[src/rtl/alu_cmd_sequencer_if.sv]
// alu_cmd_sequencer_if
//   Bundles the three buses around the ALU command sequencer:
//     - request port   : REQ_VALID/REQ_READY plus the operation fields
//     - ALU pin port   : OPA/OPB/CIN/MODE/CMD/IN_VALID/CE out, RES and flags in
//     - response port  : RSP_VALID/RSP_READY plus captured RES and flags
//   modport slave  : the sequencer's view (accepts requests, drives the ALU)
//   modport master : the environment's view (host, consumer and ALU model)
interface alu_cmd_sequencer_if #(
    parameter int N1    = 8,
    parameter int N2    = 4,
    parameter int RES_W = 9
);
    // request
    logic             REQ_VALID;
    logic             REQ_READY;
    logic             REQ_MODE;
    logic [N2-1:0]    REQ_CMD;
    logic [N1-1:0]    REQ_OPA;
    logic [N1-1:0]    REQ_OPB;
    logic             REQ_CIN;
    logic [1:0]       REQ_IN_VALID;
    // ALU pins
    logic [N1-1:0]    OPA;
    logic [N1-1:0]    OPB;
    logic             CIN;
    logic             MODE;
    logic [N2-1:0]    CMD;
    logic [1:0]       IN_VALID;
    logic             CE;
    logic [RES_W-1:0] RES;
    logic             COUT;
    logic             OFLOW;
    logic             G;
    logic             E;
    logic             L;
    logic             ERR;
    // response
    logic             RSP_VALID;
    logic             RSP_READY;
    logic [RES_W-1:0] RSP_RES;
    logic [5:0]       RSP_FLAGS;

    modport slave (
        input  REQ_VALID, REQ_MODE, REQ_CMD, REQ_OPA, REQ_OPB, REQ_CIN, REQ_IN_VALID,
        output REQ_READY,
        output OPA, OPB, CIN, MODE, CMD, IN_VALID, CE,
        input  RES, COUT, OFLOW, G, E, L, ERR,
        output RSP_VALID, RSP_RES, RSP_FLAGS,
        input  RSP_READY
    );

    modport master (
        output REQ_VALID, REQ_MODE, REQ_CMD, REQ_OPA, REQ_OPB, REQ_CIN, REQ_IN_VALID,
        input  REQ_READY,
        input  OPA, OPB, CIN, MODE, CMD, IN_VALID, CE,
        output RES, COUT, OFLOW, G, E, L, ERR,
        input  RSP_VALID, RSP_RES, RSP_FLAGS,
        output RSP_READY
    );
endinterface

[src/rtl/alu_cmd_sequencer.sv]
// alu_cmd_sequencer
//   Hardware initiator for one ALU instance. Accepts one operation on the request
//   port, drives the ALU pins for the command's latency, captures RES and flags and
//   returns them on the response port. One operation in flight at a time.
// Ports
//   CLK      clock, all logic on posedge
//   RST      synchronous active-high reset
//   bus      alu_cmd_sequencer_if.slave (request, ALU pins, response)
//   ERR_CLR  leaves HALT (error-stop build only, otherwise unused)
//   HALTED   error-stop state indicator (tied 0 unless error-stop build)
// Build option
//   ALU_SEQ_ERRSTOP_EN : when defined, handing off a response with FLAGS[0]=1
//   parks the sequencer in HALT until ERR_CLR is pulsed.
// Parameters
//   N1/N2/RES_W must match the ALU; MUL_LAT (1..15) is the multiply latency.
module alu_cmd_sequencer #(
    parameter int N1      = 8,
    parameter int N2      = 4,
    parameter int RES_W   = 9,
    parameter int MUL_LAT = 2
) (
    input  logic                CLK,
    input  logic                RST,
    alu_cmd_sequencer_if.slave  bus,
    input  logic                ERR_CLR,
    output logic                HALTED
);

    typedef enum logic [2:0] {
        S_IDLE  = 3'd0,
        S_ISSUE = 3'd1,
        S_WAIT  = 3'd2,
        S_RESP  = 3'd3,
        S_HALT  = 3'd4
    } state_t;

    state_t           state_q, state_d;
    logic [3:0]       cnt_q, cnt_d;
    logic [3:0]       lat_q, lat_d;
    logic [N1-1:0]    opa_q, opa_d;
    logic [N1-1:0]    opb_q, opb_d;
    logic             cin_q, cin_d;
    logic             mode_q, mode_d;
    logic [N2-1:0]    cmd_q, cmd_d;
    logic [1:0]       in_valid_q, in_valid_d;
    logic [RES_W-1:0] rsp_res_q, rsp_res_d;
    logic [5:0]       rsp_flags_q, rsp_flags_d;

    logic             req_fire;
    logic             rsp_fire;
    logic             is_mul;

    assign req_fire = bus.REQ_VALID && (state_q == S_IDLE);
    assign rsp_fire = bus.RSP_READY && (state_q == S_RESP);
    assign is_mul   = bus.REQ_MODE && ((bus.REQ_CMD == N2'(9)) || (bus.REQ_CMD == N2'(10)));

    always_comb begin
        state_d     = state_q;
        cnt_d       = cnt_q;
        lat_d       = lat_q;
        opa_d       = opa_q;
        opb_d       = opb_q;
        cin_d       = cin_q;
        mode_d      = mode_q;
        cmd_d       = cmd_q;
        in_valid_d  = in_valid_q;
        rsp_res_d   = rsp_res_q;
        rsp_flags_d = rsp_flags_q;

        case (state_q)
            S_IDLE: begin
                if (req_fire) begin
                    if (bus.REQ_IN_VALID == 2'b00) begin
                        // Nothing valid to operate on: answer locally with ERR and
                        // leave the ALU pins untouched.
                        rsp_res_d   = '0;
                        rsp_flags_d = 6'b000001;
                        state_d     = S_RESP;
                    end else begin
                        opa_d      = bus.REQ_OPA;
                        opb_d      = bus.REQ_OPB;
                        cin_d      = bus.REQ_CIN;
                        mode_d     = bus.REQ_MODE;
                        cmd_d      = bus.REQ_CMD;
                        in_valid_d = bus.REQ_IN_VALID;
                        lat_d      = is_mul ? 4'(MUL_LAT) : 4'd1;
                        state_d    = S_ISSUE;
                    end
                end
            end
            S_ISSUE: begin
                cnt_d   = lat_q;
                state_d = S_WAIT;
            end
            S_WAIT: begin
                // cnt==1 marks the last CE cycle: ALU outputs are valid at this edge.
                if (cnt_q == 4'd1) begin
                    rsp_res_d   = bus.RES;
                    rsp_flags_d = {bus.COUT, bus.OFLOW, bus.G, bus.E, bus.L, bus.ERR};
                    in_valid_d  = 2'b00;
                    state_d     = S_RESP;
                end
                cnt_d = cnt_q - 4'd1;
            end
            S_RESP: begin
                if (rsp_fire) begin
`ifdef ALU_SEQ_ERRSTOP_EN
                    state_d = rsp_flags_q[0] ? S_HALT : S_IDLE;
`else
                    state_d = S_IDLE;
`endif
                end
            end
`ifdef ALU_SEQ_ERRSTOP_EN
            S_HALT: begin
                if (ERR_CLR) state_d = S_IDLE;
            end
`endif
            default: state_d = S_IDLE;
        endcase
    end

    always_ff @(posedge CLK) begin
        if (RST) begin
            state_q     <= S_IDLE;
            cnt_q       <= '0;
            lat_q       <= '0;
            opa_q       <= '0;
            opb_q       <= '0;
            cin_q       <= 1'b0;
            mode_q      <= 1'b0;
            cmd_q       <= '0;
            in_valid_q  <= 2'b00;
            rsp_res_q   <= '0;
            rsp_flags_q <= '0;
        end else begin
            state_q     <= state_d;
            cnt_q       <= cnt_d;
            lat_q       <= lat_d;
            opa_q       <= opa_d;
            opb_q       <= opb_d;
            cin_q       <= cin_d;
            mode_q      <= mode_d;
            cmd_q       <= cmd_d;
            in_valid_q  <= in_valid_d;
            rsp_res_q   <= rsp_res_d;
            rsp_flags_q <= rsp_flags_d;
        end
    end

    assign bus.REQ_READY = (state_q == S_IDLE);
    assign bus.CE        = (state_q == S_ISSUE) || (state_q == S_WAIT);
    assign bus.OPA       = opa_q;
    assign bus.OPB       = opb_q;
    assign bus.CIN       = cin_q;
    assign bus.MODE      = mode_q;
    assign bus.CMD       = cmd_q;
    assign bus.IN_VALID  = in_valid_q;
    assign bus.RSP_VALID = (state_q == S_RESP);
    assign bus.RSP_RES   = rsp_res_q;
    assign bus.RSP_FLAGS = rsp_flags_q;

`ifdef ALU_SEQ_ERRSTOP_EN
    assign HALTED = (state_q == S_HALT);
`else
    logic unused_err_clr;
    assign unused_err_clr = ERR_CLR;
    assign HALTED         = 1'b0;
`endif

endmodule
[src/flat_wrapper.sv]
// flat-port wrapper written by rule: the top's interface ports become plain ports
module alu_cmd_sequencer_flat 
#(
    parameter int N1      = 8,
    parameter int N2      = 4,
    parameter int RES_W   = 9,
    parameter int MUL_LAT = 2
)
  (CLK, RST, ERR_CLR, HALTED, bus_REQ_VALID, bus_REQ_MODE, bus_REQ_CMD, bus_REQ_OPA, bus_REQ_OPB, bus_REQ_CIN, bus_REQ_IN_VALID, bus_REQ_READY, bus_OPA, bus_OPB, bus_CIN, bus_MODE, bus_CMD, bus_IN_VALID, bus_CE, bus_RES, bus_COUT, bus_OFLOW, bus_G, bus_E, bus_L, bus_ERR, bus_RSP_VALID, bus_RSP_RES, bus_RSP_FLAGS, bus_RSP_READY);
  alu_cmd_sequencer_if #(.N1(N1), .N2(N2), .RES_W(RES_W)) bus_i ();
  input  logic CLK;
  input  logic RST;
  input  logic ERR_CLR;
  output logic HALTED;
  input wire logic [$bits(bus_i.REQ_VALID)-1:0] bus_REQ_VALID;
  input wire logic [$bits(bus_i.REQ_MODE)-1:0] bus_REQ_MODE;
  input wire logic [$bits(bus_i.REQ_CMD)-1:0] bus_REQ_CMD;
  input wire logic [$bits(bus_i.REQ_OPA)-1:0] bus_REQ_OPA;
  input wire logic [$bits(bus_i.REQ_OPB)-1:0] bus_REQ_OPB;
  input wire logic [$bits(bus_i.REQ_CIN)-1:0] bus_REQ_CIN;
  input wire logic [$bits(bus_i.REQ_IN_VALID)-1:0] bus_REQ_IN_VALID;
  output wire logic [$bits(bus_i.REQ_READY)-1:0] bus_REQ_READY;
  output wire logic [$bits(bus_i.OPA)-1:0] bus_OPA;
  output wire logic [$bits(bus_i.OPB)-1:0] bus_OPB;
  output wire logic [$bits(bus_i.CIN)-1:0] bus_CIN;
  output wire logic [$bits(bus_i.MODE)-1:0] bus_MODE;
  output wire logic [$bits(bus_i.CMD)-1:0] bus_CMD;
  output wire logic [$bits(bus_i.IN_VALID)-1:0] bus_IN_VALID;
  output wire logic [$bits(bus_i.CE)-1:0] bus_CE;
  input wire logic [$bits(bus_i.RES)-1:0] bus_RES;
  input wire logic [$bits(bus_i.COUT)-1:0] bus_COUT;
  input wire logic [$bits(bus_i.OFLOW)-1:0] bus_OFLOW;
  input wire logic [$bits(bus_i.G)-1:0] bus_G;
  input wire logic [$bits(bus_i.E)-1:0] bus_E;
  input wire logic [$bits(bus_i.L)-1:0] bus_L;
  input wire logic [$bits(bus_i.ERR)-1:0] bus_ERR;
  output wire logic [$bits(bus_i.RSP_VALID)-1:0] bus_RSP_VALID;
  output wire logic [$bits(bus_i.RSP_RES)-1:0] bus_RSP_RES;
  output wire logic [$bits(bus_i.RSP_FLAGS)-1:0] bus_RSP_FLAGS;
  input wire logic [$bits(bus_i.RSP_READY)-1:0] bus_RSP_READY;
  assign bus_i.REQ_VALID = bus_REQ_VALID;
  assign bus_i.REQ_MODE = bus_REQ_MODE;
  assign bus_i.REQ_CMD = bus_REQ_CMD;
  assign bus_i.REQ_OPA = bus_REQ_OPA;
  assign bus_i.REQ_OPB = bus_REQ_OPB;
  assign bus_i.REQ_CIN = bus_REQ_CIN;
  assign bus_i.REQ_IN_VALID = bus_REQ_IN_VALID;
  assign bus_REQ_READY = bus_i.REQ_READY;
  assign bus_OPA = bus_i.OPA;
  assign bus_OPB = bus_i.OPB;
  assign bus_CIN = bus_i.CIN;
  assign bus_MODE = bus_i.MODE;
  assign bus_CMD = bus_i.CMD;
  assign bus_IN_VALID = bus_i.IN_VALID;
  assign bus_CE = bus_i.CE;
  assign bus_i.RES = bus_RES;
  assign bus_i.COUT = bus_COUT;
  assign bus_i.OFLOW = bus_OFLOW;
  assign bus_i.G = bus_G;
  assign bus_i.E = bus_E;
  assign bus_i.L = bus_L;
  assign bus_i.ERR = bus_ERR;
  assign bus_RSP_VALID = bus_i.RSP_VALID;
  assign bus_RSP_RES = bus_i.RSP_RES;
  assign bus_RSP_FLAGS = bus_i.RSP_FLAGS;
  assign bus_i.RSP_READY = bus_RSP_READY;
  alu_cmd_sequencer #(.N1(N1), .N2(N2), .RES_W(RES_W), .MUL_LAT(MUL_LAT)) u_core (.CLK(CLK), .RST(RST), .bus(bus_i), .ERR_CLR(ERR_CLR), .HALTED(HALTED));
endmodule
[config.mk]
export PLATFORM = ihp-sg13g2
export DESIGN_NAME = alu_cmd_sequencer_flat
export DESIGN_NICKNAME = d
export VERILOG_FILES = /design/src/rtl/alu_cmd_sequencer_if.sv /design/src/rtl/alu_cmd_sequencer.sv /design/src/flat_wrapper.sv
export SDC_FILE = /design/constraint.sdc
export NUM_CORES = 1
export LEC_CHECK = 0
export ABC_AREA = 1
export ABC_CLOCK_PERIOD_IN_PS = 1250
export BUFFER_PORTS_ARGS = -buffer_cell sg13g2_buf_2
export CAP_MARGIN = 20
export CELL_PAD_IN_SITES_DETAIL_PLACEMENT = 2
export CELL_PAD_IN_SITES_GLOBAL_PLACEMENT = 2
export CORE_MARGIN = 24
export CORE_UTILIZATION = 32
export DETAILED_ROUTE_END_ITERATION = 8
export PLACE_DENSITY_LB_ADDON = 0.1
export SYNTH_ARGS = -nofsm -noshare
export SYNTH_HDL_FRONTEND = slang
export SYNTH_SLANG_ARGS = --single-unit
[constraint.sdc]
create_clock -name CLK -period 1.25 [get_ports CLK]
set_input_delay 0.0625 -clock CLK [delete_from_list [all_inputs] [get_ports CLK]]
set_output_delay 0.0625 -clock CLK [all_outputs]
set_load 0.005 [all_outputs]
# Word-level counts from Yosys, hierarchy flattened
# Index checks and enable logic that the tools add are counted.
[word_totals] register_bits=50 wordCells=56
[classes] reduce_logical=13 n_bitwise=1 addsub=1 n_mux=19 n_eq_ne=11
[op_table] cell="9-bit 2-to-1 mux" n=3
[op_table] cell="6-bit 2-to-1 mux" n=3
[op_table] cell="9-bit case mux with 2 select lines" n=1
[op_table] cell="3-bit case mux with 4 select lines" n=1
[op_table] cell="6-bit case mux with 2 select lines" n=1
[op_table] cell="2-bit 2-to-1 mux" n=5
[op_table] cell="3-bit 2-to-1 mux" n=3
[op_table] cell="4-bit equality test (second input constant)" n=2
[op_table] cell="2-bit by 1-bit inequality test with 1-bit output (second input constant)" n=4
[op_table] cell="4-bit case mux with 2 select lines" n=1
[op_table] cell="4-bit AND reduction" n=2
[op_table] cell="3-bit by 2-bit equality test with 1-bit output (second input constant)" n=2
[op_table] cell="3-bit AND reduction" n=2
[op_table] cell="4-bit by 1-bit equality test with 1-bit output (second input constant)" n=1
[op_table] cell="2-bit case mux with 2 select lines" n=1
[op_table] cell="2-bit nonzero test" n=2
[op_table] cell="4-bit by 1-bit subtractor with 4-bit output (second input constant)" n=1
[op_table] cell="3-bit by 1-bit equality test with 1-bit output (second input constant)" n=1
[op_table] cell="1-bit logical AND" n=3
[op_table] cell="3-bit logical NOT" n=1
[op_table] cell="2-bit logical NOT" n=1
[op_table] cell="1-bit logical OR" n=2
[op_table] cell="2-bit inequality test (second input constant)" n=1
[op_table] cell="1-bit NOT" n=1

# Depth between registers and ports, before layout
# Gate-level depths: netlist of run 1.
[logic_depth] word_depth=4 ltp_mapped=10 ltp_nobuf=8

# Worst setup path before layout of run 1
# Ideal clock, no wire load.
[synth_timing] path_type="flip-flop to flip-flop" startpoint="reg u_core.state_q[1]" endpoint="reg u_core.rsp_res_q[0] (netlist: u_core.bus.RSP_RES[0])" synth_period_minus_slack_ns=0.932 t_required_ns=1.132 setup_slack_ns=0.318 setup_ns=0.118 arrival_ns=0.814 path_stages_with_launch=8 path_cell_list="dfrbpq_1 -> nor2_2 -> nand2_2 -> inv_2 -> a21oi_2 -> buf_8 -> nand4_1 -> nor2b_2"
[synth_between] elab_chain_len=4 word_cells_on_any_way=9 cone_classes="eq/ne (4); mux (1); reduce/logical (4)"
[synth_lines] item="from (decl)" line="alu_cmd_sequencer.sv:37" source="state_t state_q, state_d;"
[synth_lines] item="from (signal assigned)" line="alu_cmd_sequencer.sv:137" source="state_q <= state_d;"
[synth_lines] item="3-bit logical NOT *"
[synth_lines] item="via bus_REQ_READY" line="flat_wrapper.sv:22" source="output wire logic [$bits(bus_i.REQ_READY)-1:0] bus_REQ_READY;"
[synth_lines] item="1-bit logical AND" line="alu_cmd_sequencer.sv:53" source="assign req_fire = bus.REQ_VALID && (state_q == S_IDLE);"
[synth_lines] item="2-bit by 1-bit inequality test with 1-bit output (no line)"
[synth_lines] item="4-bit AND reduction (no line)"
[synth_lines] item="to (signal assigned)" line="alu_cmd_sequencer.sv:146" source="rsp_res_q <= rsp_res_d;"
[synth_lines] item="to (decl)" line="alu_cmd_sequencer.sv:46" source="logic [RES_W-1:0] rsp_res_q, rsp_res_d;"
# Mark *: on every way through the listed nets, which the timed path passes. The rest lies on a longest branch.
# A chain may end at the register's enable or synchronous reset.

# Worst setup path after layout of run 1
[layout_timing] startpoint="reg u_core.state_q[1]" endpoint="reg u_core.opb_q[5] (netlist: u_core.bus.OPB[5])"
[layout_between] elab_chain_len=3
[layout_lines] item="3-bit logical NOT *" line="alu_cmd_sequencer.sv:53, alu_cmd_sequencer.sv:70"
[layout_lines] item="1-bit logical AND" line="alu_cmd_sequencer.sv:53"
[layout_lines] item="3-bit AND reduction (no line) *"
[layout_lines] item="to (signal assigned)" line="alu_cmd_sequencer.sv:141" source="opb_q <= opb_d;"
[layout_lines] item="to (decl)" line="alu_cmd_sequencer.sv:41" source="logic [N1-1:0] opb_q, opb_d;"
# Every way passes the cells marked *; elsewhere a longest branch is shown, timed or not.

==> reports/results.ini, run 1 <==
[run_status]
status = complete, no violations

[detailed_routing]
metal2_length_um = 6240
vias = 2143
wl_per_cell_um = 24.4
wl_metal4_um = 6
drcViolationCount = 0
ant_nets = 0
drt_iter0_markers = 68
route.metal3.wl_um = 4580
first_pass_iters = 4
wl_um = 10800
routed_via_density = 4.83

[synth]
synth_top_area_cell = dfrbpq_1
yosysWarnings = 1
syn_area_mm2 = 0.00447
synth_area_per_cell_um2 = 15.1
synth-seq-area-share_pct = 51.6
synth_top_area_share_pct = 51.6
ys_top_cells_by_area = dfrbpq_1 52%, nand2_1 6.7%, a21oi_1 5.9%
synth.distinct_cells = 27
synth_cells = 295
ys_seq_elements = 47

[critical_path]
r2r_setup_slack_ps = 140
cp-end-kind = flop
slowest_delay_ps = 230
worstReg2RegStart = u_core.state_q[1]$_SDFFE_PP0P_
rr_endpoint = u_core.bus.OPB[5]$_SDFFE_PP0P_
worstPathArrival_ps = 1220
cp.required_ps = 1350
cpMostUsedCell = buf_1
critPathTopFamily = buffers and inverters
worstRegToRegCells = 6
cp.depth = 6
startpoint_type = flop
endpoint = u_core.bus.OPB[5]$_SDFFE_PP0P_
critPathKind = reg -> reg
crit_chain = nor2_2 -> nand2_1 -> buf_1 -> buf_1 -> buf_1 -> a21oi_1
startpoint = u_core.state_q[1]$_SDFFE_PP0P_
path_buf_inv = 3
crit_fanout = 8
slowest_stage = dfrbpq_1

[global_routing]
grt_util_all_layers_pct = 5.36
grt_max_degree = 9
grt_pass1_vias = 2394
grt_overflow = 0
grt_first_pass_wirelength_um = 16500
antenna_found_initial = 0

[power_and_ir_drop]
irDropWorstVdd_mv = 9.06
powerDensity_mw_per_mm2 = 814
power.leakage_nw = 489
power.total_mw = 4.66

[timing]
hold-worst-slack_ps = 19.3
fmax_mhz = 897
rsz0062_at_grt = no
skew_ps = 8.81
period_share_pct = 89.2
drv_slew = 0
finalCriticalPeriod_ps = 1110
tns_ps = 0
drv_fanout = 0
relSlewSlack_pct = 90.6
finalSetupViolCount = 0
worst_pin_slew_ps = 237
finalHoldViolations = 0

[final_layout]
layout_commonest_cell = buf_2
syn_to_final_growth_pct = 28.0
instances_no_fill = 444
nets = 489
drive_above_1_share_pct = 30.6
final_cell_mix = 87 x buf_2, 48 x inv_1, 47 x dfrbpq_1, 47 x tiehi, 41 x nand2_1
design_area_mm2 = 0.00572
antenna_cells = 0

[cts]
htree_levels = 3
clock_path_buffers = 2
ctsRootBufferMaster = buf_4
path_clk_slew_ps = 50
cts-resized-gates = 0
clock_sinks = 47
cts_buffers = 9
postCtsHoldBufs = 0
cts_tree = built
cts_setup_buffers = 0
clkLatencyLatePin_ps = 230

[placed_design]
dp_hpwl_um = 9080
dp.cells = 434
gp_congestion = 0.538
port_buffers = 84
placed_area_mm2 = 0.00558

[floorplan]
core_mm2 = 0.0134
die-area_mm2 = 0.0276
die_width_um = 166
fp.dieH_um = 166
num_rows = 30
boundaryPins = 87
nWellTaps = 0
initial_core_util_pct = 33.3

[hold_path]
hold_class = in -> reg

[job]
drv_cap = 0

[tightest hold or removal path, delay by kind of cell]
| kind | cells | cell delay, ps |
|---|---|---|
| buf+inv | 1 | 60 |
| simple gates | 1 | 40 |
| compound gates | 1 | 50 |
[synth_stat cells (all sizes together)]
cell / n
a22oi: 1
tiehi: 1
nor3: 1
o21ai: 23
buf: 20
a21oi: 30
nand2b: 1
nand3b: 1
nand2: 62
nor2b: 20
nand3: 1
and2: 1
nor2: 13
inv: 50
nand4: 21
dfrbpq: 47
tielo: 1
xor2: 1
[power breakdown]
group	total, mW	switching (mW)	internal, mW
logic	1.43	0.763	0.666
clock network	0.615	0.347	0.268
registers	2.61	0.118	2.49
[per-layer routing]
| metal | part of all wire [%] | vias to the layer above | GRT usage (%) |
|---|---|---|---|
| Metal3 | 42 | 2 | 8.07 |
| Metal5 | 0 | - | 0 |
| Metal2 | 58 | 924 | 14.1 |
| Metal4 | 0.055 | 0 | 0 |
| Metal1 | - | 1217 | - |
[flip-flops by register name, indices dropped and copies added, names as in the netlist]
| signal | cells |
|---|---|
| u_core.lat_q | 2 |
| u_core.bus.OPB | 8 |
| u_core.bus.IN_VALID | 2 |
| u_core.bus.MODE | 1 |
| u_core.cnt_q | 4 |
| u_core.bus.RSP_FLAGS | 6 |
| u_core.bus.CMD | 4 |
| u_core.bus.OPA | 8 |
| u_core.state_q | 2 |
| u_core.bus.CIN | 1 |
| u_core.bus.RSP_RES | 9 |
[cell families after synthesis]
group | Yosys count | share of synthesized area [%]
AO/OA/AOI/OAI | 54 | 11.1
XOR/XNOR | 1 | 0.325
buffers and inverters | 70 | 11.4
flip-flops | 47 | 51.6
other | 2 | 0.325
AND/OR/NAND/NOR | 121 | 25.2
[how the worst min path moves through the flow]
stage | from | cells after the start | to
2_1_floorplan | bus_REQ_MODE | 2 | u_core.bus.MODE$_SDFFE_PP0P_
3_3_place_gp | bus_REQ_MODE | 3 | u_core.bus.MODE$_SDFFE_PP0P_
3_5_place_dp | bus_REQ_MODE | 3 | u_core.bus.MODE$_SDFFE_PP0P_
4_1_cts | bus_REQ_MODE | 3 | u_core.bus.MODE$_SDFFE_PP0P_
5_1_grt | bus_REQ_MODE | 3 | u_core.bus.MODE$_SDFFE_PP0P_
6_report | bus_REQ_MODE | 3 | u_core.bus.MODE$_SDFFE_PP0P_
[area by class of cell]
class                           instances  area [µm²]
Multi-Input combinational cell        176        1640
Timing Repair Buffer                  113        1010
Sequential cell                        47        2300
Fill cell                             947        7670
Clock buffer                            9         131
Tie cell                               48         348
Clock inverter                          1        5.44
Inverter                               50         281
[per-stage QoR]
stage / utilization (%) / setup slack (ps)
after detailed placement: 41.7 / 103
after global placement: 41.7 / 143
after floorplan: - / 318
after CTS: 42.7 / 73.3
after global routing: 42.7 / 4.23
final: 42.7 / 136
Note: power is estimated with default switching activity, not from simulation.
==> inputs of run 2 (changes only) <==
--- a/config.mk
+++ b/config.mk
@@ -5,7 +5,7 @@
 export SDC_FILE = /design/constraint.sdc
 export NUM_CORES = 1
 export LEC_CHECK = 0
-export ABC_AREA = 1
+export ABC_AREA = 0
 export ABC_CLOCK_PERIOD_IN_PS = 1250
 export BUFFER_PORTS_ARGS = -buffer_cell sg13g2_buf_2
 export CAP_MARGIN = 20
==> run 2 against run 1 <==
  * Global-route usage rose by 0.43 points
  * Count of clock-buffer cells in the layout did not move
  * Clock power about the same
  * Via count fell by 1.1%
  * Clock skew decreased by 6.0 ps
  * Total power down 32%
  * Flip-flop and latch count did not move
  * Non-clock buffer count is 24 higher
  * Maximum frequency shrank 0.77%
  * Area after synthesis is 7.6% lower
  * Combinational power down 72%
  * Critical endpoint is now u_core.bus.RSP_RES[8]$_SDFFE_PP0P_
  * Largest power group unchanged
==> reports/results.ini, run 2 <==
[power_and_ir_drop]
power.leakage_nw = 437
switchingPower_uw = 585
irDropWorstVdd_mv = 4.99
powerDensity_mw_per_mm2 = 559
swShare_pct = 18.4
pwr-share-comb_pct = 12.5
seqPwrFrac_pct = 68.0
pwr-share-clk_pct = 19.4
power.total_mw = 3.17
internal-power_mw = 2.59

[synth]
synth_top_area_cell = dfrbpq_1
ys_top_cells_by_area = dfrbpq_1 56%, a21oi_1 9.5%, nand2_1 8.3%
syn_area_mm2 = 0.00413
ys_top_cells_by_count = 47 x dfrbpq_1, 47 x nand2_1, 43 x a21oi_1, 20 x nand3_1, 15 x nand4_1
synth_area_per_cell_um2 = 17.4
synth.distinct_cells = 31
synth-seq-area-share_pct = 55.8
synth_cells = 237
synthMuxAreaShare_pct = 0.923
synthFlopType = dfrbpq_1
yosysWarnings = 1
synthSimpleGateAreaFrac_pct = 23.3
ys_seq_elements = 47
synth_top_area_share_pct = 55.8
synth_comb_area_leader = simple AND/OR/NAND/NOR gates
synth-compound-area-share_pct = 11.4
synth_xor_area_share_pct = 1.05

[critical_path]
endpoint = u_core.bus.RSP_RES[8]$_SDFFE_PP0P_
cp.required_ps = 1350
crit_fanout = 8
worstPathArrival_ps = 1230
rr_endpoint = u_core.bus.RSP_RES[8]$_SDFFE_PP0P_
slowest_delay_ps = 220
startpoint_type = flop
critPathKind = reg -> reg
startpoint = u_core.state_q[0]$_SDFFE_PP0P_
cp-end-kind = flop
worstRegToRegCells = 5
slowest_stage = dfrbpq_1
r2r_setup_slack_ps = 130
worstReg2RegStart = u_core.state_q[0]$_SDFFE_PP0P_
crit_chain = nand2b_2 -> nor4_2 -> buf_2 -> nand4_1 -> a21oi_1

[cts]
clkLatencyLatePin_ps = 230
ctsRootBufferMaster = buf_4
cts_setup_buffers = 0
clock_path_buffers = 2
cts_tree = built
cts_buffers = 9
path_clk_slew_ps = 50
clock_sinks = 47
htree_levels = 3

[global_routing]
grt_util_all_layers_pct = 5.80
grt_first_pass_wirelength_um = 16800
grt_max_degree = 9
antenna_found_initial = 0
grt_overflow = 0
grt_pass1_vias = 2391

[placed_design]
port_buffers = 84
placed_area_mm2 = 0.00522
dp.cells = 380
gp_congestion = 0.497
dp_hpwl_um = 8670

[timing]
tns_ps = 0
drv_slew = 0
period_share_pct = 89.8
finalSetupViolCount = 0
skew_ps = 2.78
relSlewSlack_pct = 90.8
worst_pin_slew_ps = 231
drv_fanout = 0
finalCriticalPeriod_ps = 1120
finalHoldViolations = 0
rsz0062_at_grt = no
hold-worst-slack_ps = 10.9
fmax_mhz = 890

[detailed_routing]
routed_via_density = 5.18
wl_per_cell_um = 27.0
top_layer = Metal4
wl_metal4_um = 144
vias = 2119
ant_nets = 0
drcViolationCount = 0
route.metal3.wl_um = 4290
wl_um = 11000
drt_iter0_markers = 123
metal2_length_um = 6610
first_pass_iters = 4

[floorplan]
initial_core_util_pct = 33.2
core_mm2 = 0.0124
die_width_um = 162
fp.dieH_um = 162
boundaryPins = 87
die-area_mm2 = 0.0261
num_rows = 29
nWellTaps = 0

[final_layout]
largest_reg_flops = 9
regArea_mm2 = 0.00230
antenna_cells = 0
fill_cells = 835
nets = 454
layout_commonest_cell = buf_2
instances_no_fill = 409
drive_above_1_share_pct = 26.2
final_cell_mix = 92 x buf_2, 47 x nand2_1, 47 x dfrbpq_1, 47 x tiehi, 43 x a21oi_1
design_area_mm2 = 0.00568
syn_to_final_growth_pct = 37.5
multi_input_area_mm2 = 0.00152

[job]
drv_cap = 0

[hold_path]
hold_class = in -> reg

[run_status]
status = complete, no violations

-- run 2: cell types whose count changed after synthesis, sizes merged, moves of 3 or more --
cell / before / now
a21oi: 30 / 43
inv: 50 / 4
nand2: 62 / 47
nand3: 1 / 20
nand4: 21 / 15
nor2: 13 / 9
nor2b: 20 / 4
nor4: 0 / 3
o21ai: 23 / 2
-- run 2: how the worst min path moves through the flow --
stage / depth (start not counted) / startpoint / slack (ps) / to
2_1_floorplan: 1 / bus_RSP_READY / 150 / u_core.state_q[1]$_SDFFE_PP0P_
3_3_place_gp: 2 / bus_RSP_READY / 230 / u_core.state_q[1]$_SDFFE_PP0P_
3_5_place_dp: 2 / bus_RSP_READY / 230 / u_core.state_q[1]$_SDFFE_PP0P_
4_1_cts: 3 / bus_REQ_OPA[4] / 2 / u_core.bus.OPA[4]$_SDFFE_PP0P_
5_1_grt: 3 / bus_REQ_OPB[0] / -10 / u_core.bus.OPB[0]$_SDFFE_PP0P_
6_report: 3 / bus_REQ_OPB[0] / 10 / u_core.bus.OPB[0]$_SDFFE_PP0P_
-- run 2: power by group through the flow --
stage | Clock, mW | Sequential (mW) | Combinational [mW]
after floorplan | 0 | 2.18 | 0.220
after global placement | 0 | 2.18 | 0.356
after detailed placement | 0 | 2.19 | 0.364
after CTS | 0.652 | 2.16 | 0.395
after global routing | 0.714 | 2.16 | 0.451
final | 0.616 | 2.16 | 0.397
-- run 2: cell families (layout without fill, tap and decap cells) --
kind of cell / Yosys count / after routing
AO/OA/AOI/OAI: 50 / 50
AND/OR/NAND/NOR: 108 / 108
other: 2 / 48
buffers and inverters: 25 / 151
flip-flops: 47 / 47
multiplexers: 2 / 2
XOR/XNOR: 3 / 3
-- run 2: metal layers --
layer / global-route usage (%) / up-vias
Metal2: 16.0 / 939
Metal4: 0 / 0
Metal1: - / 1160
Metal5: 0 / -
Metal3: 8.11 / 20
-- run 2: per-stage QoR --
step / worst slack, ps / utilization, %
after detailed placement: 97.5 / 42.1
after floorplan: 204 / -
final: 127 / 45.7
after global placement: 122 / 42.1
after CTS: 85.8 / 45.1
after global routing: 5.75 / 45.7
-- run 2: repair_timing --
item,in CTS,in global routing
hold buffers,15,4
gates resized for setup,0,2
endpoints found under the hold margin,15,4
setup endpoints to repair,0,7
-- run 2: layout make-up --
| class | count | share of cell area (%) |
|---|---|---|
| tie cells | 48 | 6.14 |
| clock buffers | 9 | 2.30 |
| multi-input cells | 163 | 26.7 |
| clock inverters | 1 | 0.0959 |
| flip-flops and latches | 47 | 40.6 |
| repair buffers | 137 | 23.8 |
| inverters | 4 | 0.384 |
-- run 2: worst max-delay path, delay by kind of cell, from the launching register on --
kind / cells / cell delay [ps]
buf+inv: 1 / 180
simple gates: 3 / 490
compound gates: 1 / 100
flops: 1 / 220
